`config.mk`:
```
export PLATFORM = ihp-sg13g2
export DESIGN_NAME = video_mode_ctrl
export DESIGN_NICKNAME = d
export VERILOG_FILES = /design/src/rtl/video_mode_ctrl.sv
export SDC_FILE = /design/constraint.sdc
export NUM_CORES = 1
export LEC_CHECK = 0
export BUFFER_PORTS_ARGS = -buffer_cell sg13g2_buf_1
export CAP_MARGIN = 40
export CELL_PAD_IN_SITES_DETAIL_PLACEMENT = 1
export CELL_PAD_IN_SITES_GLOBAL_PLACEMENT = 1
export CORE_ASPECT_RATIO = 0.9
export CORE_MARGIN = 17
export CORE_UTILIZATION = 43
export DETAILED_ROUTE_END_ITERATION = 16
export PLACE_DENSITY = 0.82
export SYNTH_ARGS = -nofsm -noshare
export SYNTH_HDL_FRONTEND = slang
export SYNTH_SLANG_ARGS = --single-unit
```
`constraint.sdc`:
```
create_clock -name hdmi_clk -period 1.15 [get_ports hdmi_clk]
set_input_delay 0.115 -clock hdmi_clk [delete_from_list [all_inputs] [get_ports hdmi_clk]]
set_output_delay 0.115 -clock hdmi_clk [all_outputs]
set_load 0.05 [all_outputs]
```
`src/rtl/video_mode_ctrl.sv`:
```
// Run-time video mode controller: shadowed timing registers, atomic frame-boundary apply, generator reset hold.
// Optional shadow-set validation on commit when VIDEO_MODE_CHECK_EN is defined.
module video_mode_ctrl #(
  parameter int HOLD_CYCLES = 16,
  parameter int TIMEOUT_W   = 22
) (
  input  logic        hdmi_clk,
  input  logic        reset_n,
  input  logic        cfg_valid,
  output logic        cfg_ready,
  input  logic [2:0]  cfg_addr,
  input  logic [11:0] cfg_data,
  input  logic        cfg_commit,
  input  logic        next_frame,
  output logic [11:0] h_total,
  output logic [11:0] h_sync,
  output logic [11:0] h_start,
  output logic [11:0] h_end,
  output logic [11:0] v_total,
  output logic [11:0] v_sync,
  output logic [11:0] v_start,
  output logic [11:0] v_end,
  output logic        gen_rst_n,
  output logic        busy,
  output logic        commit_done,
  output logic        timeout,
  output logic        cfg_err
);

  typedef enum logic [1:0] {IDLE, PENDING, APPLY, HOLD} state_t;

  // Index order matches cfg_addr: h_total, h_sync, h_start, h_end, v_total, v_sync, v_start, v_end.
  localparam logic [7:0][11:0] RST_MODE = {12'd1120, 12'd40, 12'd4, 12'd1124,
                                           12'd2109, 12'd189, 12'd43, 12'd2199};
  localparam logic [7:0]           HOLD_LAST = 8'(HOLD_CYCLES - 1);
  // Apply on the edge where the watchdog reaches all-ones.
  localparam logic [TIMEOUT_W-1:0] WD_LAST   = ~TIMEOUT_W'(1);

  state_t                state;
  logic [7:0][11:0]      shadow, shadow_nxt, act;
  logic [7:0]            hold_cnt;
  logic [TIMEOUT_W-1:0]  wd;
  logic                  mode_ok;

  assign cfg_ready = (state == IDLE);
  assign busy      = (state != IDLE);

  assign h_total = act[0];
  assign h_sync  = act[1];
  assign h_start = act[2];
  assign h_end   = act[3];
  assign v_total = act[4];
  assign v_sync  = act[5];
  assign v_start = act[6];
  assign v_end   = act[7];

  // A write accepted alongside the commit is part of the committed set, so validate the merged view.
  always_comb begin
    shadow_nxt = shadow;
    if (cfg_valid && state == IDLE) shadow_nxt[cfg_addr] = cfg_data;
  end

`ifdef VIDEO_MODE_CHECK_EN
  always_comb begin
    mode_ok = (shadow_nxt[1] < shadow_nxt[2]) && (shadow_nxt[2] < shadow_nxt[3]) &&
              (shadow_nxt[3] <= shadow_nxt[0]) &&
              (shadow_nxt[5] < shadow_nxt[6]) && (shadow_nxt[6] < shadow_nxt[7]) &&
              (shadow_nxt[7] <= shadow_nxt[4]) &&
              (shadow_nxt[0] >= 12'd16) && (shadow_nxt[4] >= 12'd4);
  end
`else
  assign mode_ok = 1'b1;
`endif

  always_ff @(posedge hdmi_clk or negedge reset_n) begin
    if (!reset_n) begin
      state       <= HOLD;
      hold_cnt    <= '0;
      wd          <= '0;
      shadow      <= RST_MODE;
      act         <= RST_MODE;
      gen_rst_n   <= 1'b0;
      commit_done <= 1'b0;
      timeout     <= 1'b0;
      cfg_err     <= 1'b0;
    end else begin
      commit_done <= 1'b0;
      timeout     <= 1'b0;
      cfg_err     <= 1'b0;
      shadow      <= shadow_nxt;
      case (state)
        IDLE: begin
          if (cfg_commit) begin
            if (mode_ok) begin
              state <= PENDING;
              wd    <= '0;
            end else begin
              cfg_err <= 1'b1;
            end
          end
        end
        PENDING: begin
          if (next_frame) begin
            state <= APPLY;
          end else if (wd == WD_LAST) begin
            state   <= APPLY;
            timeout <= 1'b1;
            wd      <= wd + 1'b1;
          end else begin
            wd <= wd + 1'b1;
          end
        end
        APPLY: begin
          act         <= shadow;
          gen_rst_n   <= 1'b0;
          commit_done <= 1'b1;
          hold_cnt    <= '0;
          state       <= HOLD;
        end
        default: begin
          if (hold_cnt == HOLD_LAST) begin
            gen_rst_n <= 1'b1;
            state     <= IDLE;
          end else begin
            hold_cnt <= hold_cnt + 1'b1;
          end
        end
      endcase
    end
  end

endmodule

```
==> reports/results.txt, run 1 <==
Clock network fraction of total power - 0.344
Area growth syn-to-layout - 20.94%
Grt Metal4 use - 0
Top cell type's share of synthesized area - 0.6461
Num CTS Buffers - 38
Setup crit end kind - flop
ANT nets after route - 0
Number of DRC markers in iteration 0 - 312
Largest net degree at the start of global routing - 9
HPWL after DPL - 26140 um
GRT Metal2 Usage - 0.2192
Proportion of synthesized area in mux cells - 0.1318
Critical R2R Launch - state[0]
Tot Pwr - 20.58 mW
Relative slew slack - 0.8646
CP Launch Type - flop
Syn. warnings - 1
Sequential area share after synthesis - 0.6461
Internal power - 16.91 mW
Num rows - 49
Switching pwr - 3.672 mW
Worst-path fanout max - 3
# port buffers - 120
Max-fanout violation count - 0
Cell variety after synth - 33
Fmax - 856.0 MHz
Clock Tree Buf Depth - 3
Cell area after synthesis - 17210 um2
Seq pwr share - 0.562
Failing checks - setup timing
Max Cap Violations - 0
Reg area - 11130 um2
Yosys reg bits - 227
Gr busiest metal - Metal2
GP Congestion - 0.5142
Die Area - 54810 um2
Final design utilization - 0.5345
Leading post-synthesis cells by cell area - dfrbpq_1, mux2_1, o21ai_1, nand2_1, inv_1
XOR/XNOR Fraction of Synth Area - 0.005903
CTS root buf - buf_8
Syn Inst Count - 779
Skew final - 0.006066 ns
Main combinational cell family by area after synthesis - multiplexers
Slew of the pin with the lowest slew margin - 0.3396 ns
Clk pin slew, worst setup/hold paths - 0.03 ns
Leakage - 1185 nW
Starting Density - 0.4420
Core region area - 38940 um2
Wire per inst - 34.97 um
Compound-Gate Fraction of Synth Area - 0.05460
Fin. Hold Viols - 0
WP buf/inv - 1
PD cells - 988.7 nW/um2
Clock latency on the worst-skew pair - 0.29 ns
Metal3 GRT Util - 0.1345
Vias in the first global route - 7101
Required time of the worst setup path - 1.31 ns
Remaining DRCs - 0
Setup-failing EPs final - 1
Prevailing post-synth register cell - dfrbpq_1
Switching share of power - 0.1784
Hold Crit Start - cfg_data[11]
Filler cells - 2352
Slowest CP cell - mux2_1
Boundary Pins - 122
Gate power share - 0.094
Status - finished, violations left
Total Wirelength - 36260 um
Hold Crit Class - input pin to flop
Nets - 1055
WP data arrival - 1.33 ns
Synth area leader - dfrbpq_1
Total gr overflow - 0
Crit path max-delay family - simple AND/OR/NAND/NOR gates
Ratio of cells with drive above 1 in the final layout - 0.1340
Final WS setup - -0.01825 ns
Die H - 223.8 um
Iteration count of the initial detailed-routing pass - 4
DIE WIDTH - 244.9 um
First-pass GRT wire length - 54710 um
Simple-Gate Fraction of Synth Area - 0.1084
# clock sinks - 227
Multi-input logic area - 5224 um2
RSZ-0062 raised after global routing - true
Tot GR Track Use - 0.08606
Max incr delay on CP - 0.20 ns
H-tree depth - 3
Minimum clock period - 1.168 ns
Initial antenna violation count - 0
CP cell instances - and3_2 -> nand2_2 -> nor3_2 -> buf_2 -> mux2_1
Peak VDD IR - 0.02713 V
Antenna cells - 0
TritonCTS clock tree - built
Worst Setup SP - state[0]
Type of the worst setup path - flop to flop
Max Slew Vio Count - 0
Tap Cells - 0
Net count after synthesis - 799
Vias per cell - 6.308
Via count - 6541
Mean Syn Cell Area - 22.09 um2
Fin crit share - 1.016
worst reg2reg max path: cells and delay by family, from the launching register on:
| kind | cells | stage delay, ns |
|---|---|---|
| mux | 1 | 0.20 |
| buf+inv | 1 | 0.14 |
| flops | 1 | 0.19 |
| simple gates | 3 | 0.50 |
state kept, by name, indices dropped and copies added, names as in the netlist, 12 cells and up:
register / count
h_sync: 12
v_sync: 12
v_start: 12
shadow: 96
h_total: 12
v_end: 12
h_start: 12
wd: 22
v_total: 12
h_end: 12
placed cells by master, fill, tap and decap left out:
master,instances
nand4_1,16
nand2_1,87
and3_2,2
nor3_1,5
nand2b_1,6
and2_1,10
nor4_1,3
nand2_2,3
buf_8,26
dfrbpq_1,224
nor2b_1,1
and4_1,5
inv_1,53
buf_4,19
a21o_1,1
xor2_1,2
and3_1,3
or2_1,3
dfrbpq_2,3
buf_1,195
buf_2,39
a21oi_2,1
nor4_2,5
or3_1,7
a22oi_1,1
nor3_2,2
or3_2,1
a21oi_1,13
mux2_1,125
inv_2,2
nand3_1,16
or4_1,4
and4_2,2
buf_16,33
nor2b_2,1
tielo,1
nor2_1,25
o21ai_1,87
xnor2_1,5
timing repair:
| action | CTS | global route |
|---|---|---|
| setup endpoints to repair | 21 | 62 |
| hold buffers | 0 | 0 |
| gates resized for setup | 10 | 23 |
| pin swaps | 2 | 11 |
| setup buffers | 1 | 8 |
per-layer routing:
metal   wire length (um)  share of wire  vias up
Metal5                 0              0        -
Metal4               555          0.015        0
Metal3             15380           0.42       94
Metal2             20330           0.56     3094
Metal1                 -              -     3353
final timing paths:
kind / endpoint / slack, ns / cells after the start
worst max-delay path: shadow[46] / -0.02 / 5
worst min-delay path: shadow[11] / 0.04 / 2
worst max register to register: shadow[46] / -0.02 / 5
worst min register to register: shadow[13] / 0.28 / 2
max in group asynchronous: shadow[20] / 0.38 / 5
min in group asynchronous: v_total[0] / 0.17 / 2
power groups by stage:
stage | registers (mW) | logic, mW | clock network (mW)
after CTS | 11.6 | 1.92 | 7.15
after floorplan | 11.7 | 1.12 | 0
after global placement | 11.6 | 1.82 | 0
after detailed placement | 11.6 | 1.88 | 0
final | 11.6 | 1.93 | 7.08
after global routing | 11.6 | 2.09 | 7.43
cell type report:
type,count,share of cell area
Multi-Input combinational cell,442,0.2510
Timing Repair Buffer,270,0.1175
Tie cell,1,0.0003487
Clock buffer,42,0.08211
Sequential cell,227,0.5345
Inverter,55,0.01456
logic make-up (layout without fill, tap and decap cells):
logic type / count (synthesis) / count (layout)
flip-flops: 227 / 227
multiplexers: 125 / 125
AO/OA/AOI/OAI: 103 / 103
XOR/XNOR: 7 / 7
AND/OR/NAND/NOR: 207 / 207
buffers and inverters: 109 / 367
other: 1 / 1
synth_stat cells (2+ instances only):
library cell,count
or4_1,4
nor2_1,25
nor4_1,6
or3_1,7
buf_8,6
nand3_1,16
dfrbpq_1,227
buf_2,18
mux2_1,125
xor2_1,2
and4_1,7
nand2b_1,6
nor3_1,5
a21oi_1,14
nor3_2,2
buf_1,18
buf_4,12
or2_1,3
nand2_1,89
nand4_1,16
and3_1,5
and2_1,10
inv_1,55
o21ai_1,87
xnor2_1,5
nor4_2,2
metrics by stage:
step | cells | worst slack (ns) | setup TNS, ns | cell area, um2 | hold WS [ns]
after floorplan | 779 | 0.07311 | 0 | 17220 | 0.1963
after global placement | 984 | 0.04576 | 0 | 18880 | 0.2732
after detailed placement | 986 | -0.1325 | -0.8204 | 18900 | 0.2772
after CTS | 1029 | 0.009636 | 0 | 20650 | 0.03008
after global routing | 1037 | -0.05511 | -0.7338 | 20810 | 0.03004
final | 1037 | -0.01825 | -0.01825 | 20810 | 0.04408
(Power assumes the default switching activity.)
==> inputs of run 2 (changes only) <==
- BUFFER_PORTS_ARGS: -buffer_cell sg13g2_buf_1 -> default
- CORE_MARGIN: 17 -> 20
- CORE_UTILIZATION: 43 -> 47
- CTS_BUF_LIST: default -> sg13g2_buf_4 sg13g2_buf_8
- DONT_BUFFER_PORTS: default -> 1
- PLACE_DENSITY: 0.82 -> 0.84
==> reports/results.txt, run 2 (synthesis gave the netlist of run 1 again) <==
Status - finished, violations left (unchanged)
Failing checks - hold timing (was setup timing)
Setup-failing EPs final - 0 (was 1)
Slew of the pin with the lowest slew margin - 0.3480 ns (was 0.3396 ns)
Hold Crit Class - input pin to async pin (was input pin to flop)
Vias per cell - 6.651 (was 6.308)
Total Wirelength - 33130 um (was 36260 um)
Tap Cells - 0 (unchanged)
Boundary Pins - 122 (unchanged)
Remaining DRCs - 0 (unchanged)
WP buf/inv - 1 (unchanged)
Reg2reg end - wd[21] (was shadow[46])
Final WS setup - 0.03306 ns (was -0.01825 ns)
PD cells - 941.8 nW/um2 (was 988.7 nW/um2)
Wire per inst - 37.43 um (was 34.97 um)
Gate power share - 0.086 (was 0.094)
Type of the worst setup path - flop to flop (unchanged)
Setup crit end kind - flop (unchanged)
Clock Tree Buf Depth - 3 (unchanged)
Switching share of power - 0.1764 (was 0.1784)
Relative slew slack - 0.8612 (was 0.8646)
CP Launch Type - flop (unchanged)
CTS root buf - buf_8 (unchanged)
Post-place setup slack - -0.07729 ns (was -0.1325 ns)
Internal power - 14.68 mW (was 16.91 mW)
Max incr delay on CP - 0.23 ns (was 0.20 ns)
Clk pin slew, worst setup/hold paths - 0.03 ns (about the same)
Top flop regs - shadow (96), wd (22) (unchanged)
Core region area - 35730 um2 (was 38940 um2)
Peak VDD IR - 0.01336 V (was 0.02713 V)
Number of DRC markers in iteration 0 - 243 (was 312)
Initial antenna violation count - 0 (unchanged)
Ratio of cells with drive above 1 in the final layout - 0.1220 (was 0.1340)
Die Area - 53550 um2 (was 54810 um2)
Total gr overflow - 0 (unchanged)
Num CTS Buffers - 38 (unchanged)
Fmax - 895.3 MHz (was 856.0 MHz)
ANT nets after route - 0 (unchanged)
# port buffers - 0 (was 120)
Max Slew Vio Count - 0 (unchanged)
HPWL after DPL - 22840 um (was 26140 um)
WP data arrival - 1.27 ns (was 1.33 ns)
Largest net degree at the start of global routing - 228 (was 9)
Nets - 903 (was 1055)
Switching pwr - 3.144 mW (was 3.672 mW)
Slowest CP cell - dfrbpq_1 (was mux2_1)
Hold WS - -0.02862 ns (was 0.04408 ns)
GP Congestion - 0.5239 (was 0.5142)
Max reg flops - 96 (unchanged)
Vias in the first global route - 6352 (was 7101)
Via count - 5886 (was 6541)
H-tree depth - 3 (unchanged)
DIE WIDTH - 241.7 um (was 244.9 um)
Commonest non-fill, non-tap cells in the layout - dfrbpq_1, mux2_1, nand2_1, o21ai_1, buf_1 (was dfrbpq_1, buf_1, mux2_1)
Antenna cells - 0 (unchanged)
R2R Setup Slk - 0.03 ns (was -0.02 ns)
Worst Reg-to-Reg Cells - 5 (unchanged)
Critical R2R Launch - wd[1] (was state[0])
Fin crit share - 0.9713 (was 1.016)
TritonCTS clock tree - built (unchanged)
Die H - 221.5 um (was 223.8 um)
Skew final - 0.008388 ns (was 0.006066 ns)
Starting Density - 0.4817 (was 0.4420)
Num rows - 47 (was 49)
Seq pwr share - 0.654 (was 0.562)
Max Cap Violations - 0 (unchanged)
Clock network fraction of total power - 0.259 (was 0.344)
Max-fanout violation count - 0 (unchanged)
Crit path max-delay family - simple AND/OR/NAND/NOR gates (unchanged)
Required time of the worst setup path - 1.31 ns (about the same)
Biggest register - shadow (unchanged)
Iteration count of the initial detailed-routing pass - 4 (unchanged)
First-pass GRT wire length - 49410 um (was 54710 um)
Leakage - 1091 nW (was 1185 nW)
Final design utilization - 0.5297 (was 0.5345)
Filler cells - 2113 (was 2352)
Worst-path fanout max - 5 (was 3)
Tot GR Track Use - 0.08125 (was 0.08606)
Area growth syn-to-layout - 9.972% (was 20.94%)
# clock sinks - 227 (unchanged)
Fin. Hold Viols - 8 (was 0)
Clock latency on the worst-skew pair - 0.27 ns (was 0.29 ns)
CP cell instances - and4_1 -> nand4_1 -> buf_1 -> nor4_2 -> mux2_1 (was and3_2 -> nand2_2 -> nor3_2 -> buf_2 -> mux2_1)
Minimum clock period - 1.117 ns (was 1.168 ns)
Most common cell after layout, fill and taps aside - dfrbpq_1 (unchanged)
==> run 2: cell count changes in the layout (fill, tap and decap cells not counted), moves of 2 or more <==
cell	delta
buf_1	-141
dlygate4sd3_1	+17
buf_16	-33
buf_8	+25
and4_1	+2
buf_2	-13
buf_4	-8
and4_2	-2
==> run 2: area by class of cell <==
class                   instances  area [um2]  area share
flip-flops and latches        227       11130      0.5878
multi-input cells             442        5213      0.2754
repair buffers                118        1301     0.06873
clock buffers                  41       967.1     0.05109
inverters                      55       303.0     0.01601
clock inverters                 1       10.89   0.0005752
tie cells                       1       7.258   0.0003834
==> run 2: timing repair <==
action / CTS / global route
resized for setup: 9 / 15
hold buffers: 13 / 4
setup endpoints to repair: 64 / 89
pin swaps: 3 / 5
cloned: 0 / 0
hold endpoints to repair: 64 / 5
setup buffers: 1 / 5
==> run 2: how the worst max path moves through the flow <==
stage | startpoint | to | slack [ns] | cells past startpoint
2_1_floorplan | state[1] | shadow[37] | 0.07 | 7
3_3_place_gp | state[0] | shadow[35] | 0.006 | 7
3_5_place_dp | state[0] | shadow[76] | -0.08 | 6
4_1_cts | state[0] | shadow[31] | 0.003 | 7
5_1_grt | wd[5] | wd[13] | -0.005 | 5
6_report | wd[1] | wd[21] | 0.03 | 5
==> run 2: metal layers <==
metal	GRT usage	vias up	wire length, um
Metal1	-	3038	-
Metal2	0.2031	2799	18050
Metal3	0.1301	49	14820
Metal4	0	0	260
Metal5	0	-	0
==> run 2: worst register-to-register path: cells and delay by family, from the launching register on <==
kind / cells / stage delay, ns
simple gates: 3 / 0.45
flops: 1 / 0.23
mux: 1 / 0.19
buf+inv: 1 / 0.12
==> run 2: per-stage QoR <==
| stage | power, mW | std cells | instance area [um2] | TNS, ns | hold slack (ns) |
|---|---|---|---|---|---|
| 2_1_floorplan | 12.82 | 779 | 17220 | 0 | 0.1963 |
| 3_3_place_gp | 13.14 | 820 | 17520 | 0 | 0.2009 |
| 3_5_place_dp | 13.21 | 820 | 17520 | -0.9129 | 0.2088 |
| 4_1_cts | 17.84 | 876 | 18760 | 0 | 0.0003095 |
| 5_1_grt | 18.33 | 885 | 18930 | -0.004653 | 0.004022 |
| 6_report | 17.83 | 885 | 18930 | 0 | -0.02862 |
==> run 2: power by group through the flow <==
stage / clock network [mW] / registers [mW] / logic [mW]
floorplan: 0 / 11.7 / 1.12
CTS: 4.66 / 11.7 / 1.52
global placement: 0 / 11.7 / 1.40
global route: 4.95 / 11.7 / 1.67
detailed placement: 0 / 11.8 / 1.44
finish: 4.62 / 11.7 / 1.54
==> inputs of run 3 (changes only) <==
- PLACE_DENSITY: 0.84 -> 0.86
==> reports/results.txt, run 3 (synthesis gave the netlist of run 1 again) <==
Tot GR Track Use - 0.08239 (was 0.08125)
Via count - 5952 (was 5886)
Boundary Pins - 122 (unchanged)
Tap Cells - 0 (unchanged)
Total gr overflow - 0 (unchanged)
Vias per cell - 6.635 (was 6.651)
PD cells - 934.0 nW/um2 (was 941.8 nW/um2)
Num CTS Buffers - 38 (unchanged)
Minimum clock period - 1.134 ns (was 1.117 ns)
DIE WIDTH - 241.7 um (unchanged)
HPWL after DPL - 23660 um (was 22840 um)
Antenna cells - 0 (unchanged)
Final instance area - 19210 um2 (was 18930 um2)
TritonCTS clock tree - built (unchanged)
Metal4 wire length - 374 um (was 260 um)
# port buffers - 0 (unchanged)
Slew of the pin with the lowest slew margin - 0.3488 ns (was 0.3480 ns)
Hold WS - -0.02868 ns (was -0.02862 ns)
Clk pin slew, worst setup/hold paths - 0.03 ns (about the same)
Max Slew Vio Count - 0 (unchanged)
Worst-path fanout max - 7 (was 5)
Fin crit share - 0.9860 (was 0.9713)
CP Launch Type - flop (unchanged)
Remaining DRCs - 0 (unchanged)
Setup-failing EPs final - 0 (unchanged)
First-pass GRT wire length - 50080 um (was 49410 um)
Vias in the first global route - 6353 (was 6352)
Max reg flops - 96 (unchanged)
ANT nets after route - 0 (unchanged)
Largest net degree at the start of global routing - 228 (unchanged)
CTS root buf - buf_8 (unchanged)
Slowest CP cell - dfrbpq_2 (was dfrbpq_1)
Wire per inst - 37.59 um (was 37.43 um)
Core region area - 35730 um2 (unchanged)
Die H - 221.5 um (unchanged)
GP Congestion - 0.5230 (was 0.5239)
Number of DRC markers in iteration 0 - 235 (was 243)
Leakage - 1072 nW (was 1091 nW)
Setup crit end kind - flop (unchanged)
Fin. Hold Viols - 13 (was 8)
Max-fanout violation count - 0 (unchanged)
Iteration count of the initial detailed-routing pass - 4 (unchanged)
Final cell count without fillers - 897 (was 885)
Num rows - 47 (unchanged)
RSZ-0062 raised after global routing - true
Required time of the worst setup path - 1.29 ns (was 1.31 ns)
Fmax - 881.9 MHz (was 895.3 MHz)
Area of placed instances - 17650 um2 (was 17520 um2)
Metal3 WL post-DR - 14990 um (was 14820 um)
Placed Instances - 823 (was 820)
Wire length on Metal2 - 18350 um (was 18050 um)
Skew final - 0.01164 ns (was 0.008388 ns)
Type of the worst setup path - flop to flop (unchanged)
Hold Crit Class - input pin to async pin (unchanged)
Area growth syn-to-layout - 11.63% (was 9.972%)
Starting Density - 0.4817 (unchanged)
Failing checks - hold timing (unchanged)
Top flop regs - shadow (96), wd (22) (unchanged)
Clock Tree Buf Depth - 3 (unchanged)
CP cell instances - and3_2 -> buf_8 -> nand3_1 -> buf_4 -> buf_2 -> nand2_1 -> o21ai_1 (was and4_1 -> nand4_1 -> buf_1 -> nor4_2 -> mux2_1)
Relative slew slack - 0.8609 (was 0.8612)
Die Area - 53550 um2 (unchanged)
Peak VDD IR - 0.01094 V (was 0.01336 V)
Max incr delay on CP - 0.20 ns (was 0.23 ns)
H-tree depth - 3 (unchanged)
# clock sinks - 227 (unchanged)
WP data arrival - 1.28 ns (was 1.27 ns)
Final design utilization - 0.5377 (was 0.5297)
Biggest register - shadow (unchanged)
Nets - 915 (was 903)
Max Cap Violations - 0 (unchanged)
Initial antenna violation count - 0 (unchanged)
Total Wirelength - 33720 um (was 33130 um)
Status - finished, violations left (unchanged)
Ratio of cells with drive above 1 in the final layout - 0.1460 (was 0.1220)
Commonest non-fill, non-tap cells in the layout - dfrbpq_1, mux2_1, o21ai_1 (was dfrbpq_1, mux2_1, nand2_1, o21ai_1, buf_1)
Most common cell after layout, fill and taps aside - dfrbpq_1 (unchanged)
Clock latency on the worst-skew pair - 0.28 ns (was 0.27 ns)
-- run 3: layout make-up --
type | count | area (um2)
clock buffers | 41 | 967.1
clock inverters | 1 | 10.89
fillers | 2135 | 16520
inverters | 55 | 301.2
multi-input cells | 442 | 5247
flip-flops and latches | 227 | 11130
tie cells | 1 | 7.258
repair buffers | 130 | 1553
-- run 3: worst paths after layout --
path	startpoint	endpoint	slack, ns	cells past startpoint
min in group hdmi_clk	next_frame	wd[15]	0.01	3
setup reg to reg	state[0]	shadow[51]	0.02	7
hold / removal	reset_n	h_end[8]	-0.03	0
hold reg to reg	shadow[2]	h_total[2]	0.28	2
max in group asynchronous	reset_n	v_total[11]	0.99	0
setup / recovery	state[0]	shadow[51]	0.02	7
-- run 3: metal layers --
layer   part of all wire  global-route usage
Metal4             0.011                   0
Metal3              0.44              0.1304
Metal2              0.54              0.2080
Metal5                 0                   0
-- run 3: through the flow --
step	hold slack [ns]	setup slack (ns)	power, mW	setup TNS (ns)
6_report	-0.02868	0.01606	17.94	0
5_1_grt	0.009579	-0.04025	18.44	-0.4090
4_1_cts	-0.03974	0.0001449	17.90	0
3_5_place_dp	0.2040	-0.04817	13.28	-0.3155
3_3_place_gp	0.2024	0.01021	13.21	0
2_1_floorplan	0.1963	0.07311	12.82	0
-- run 3: repair_timing --
action                                  CTS  global route
endpoints found under the hold margin    64            10
pin swaps                                 3            12
hold buffers                             12             2
resized for setup                         6            36
endpoints found under the setup margin   62           125
setup buffers                             6            12
-- run 3: power by group --
part           switching (mW)  internal (mW)
combinational           0.822          0.847
sequential              0.360           11.3
clock                    1.98           2.64
-- run 3: critical path, delay by kind of cell (launching register included) --
family / cells / cell delay (ns)
AO/OA/AOI/OAI: 1 / 0.06
AND/OR/NAND/NOR: 3 / 0.39
flip-flops: 1 / 0.20
buffers and inverters: 3 / 0.34
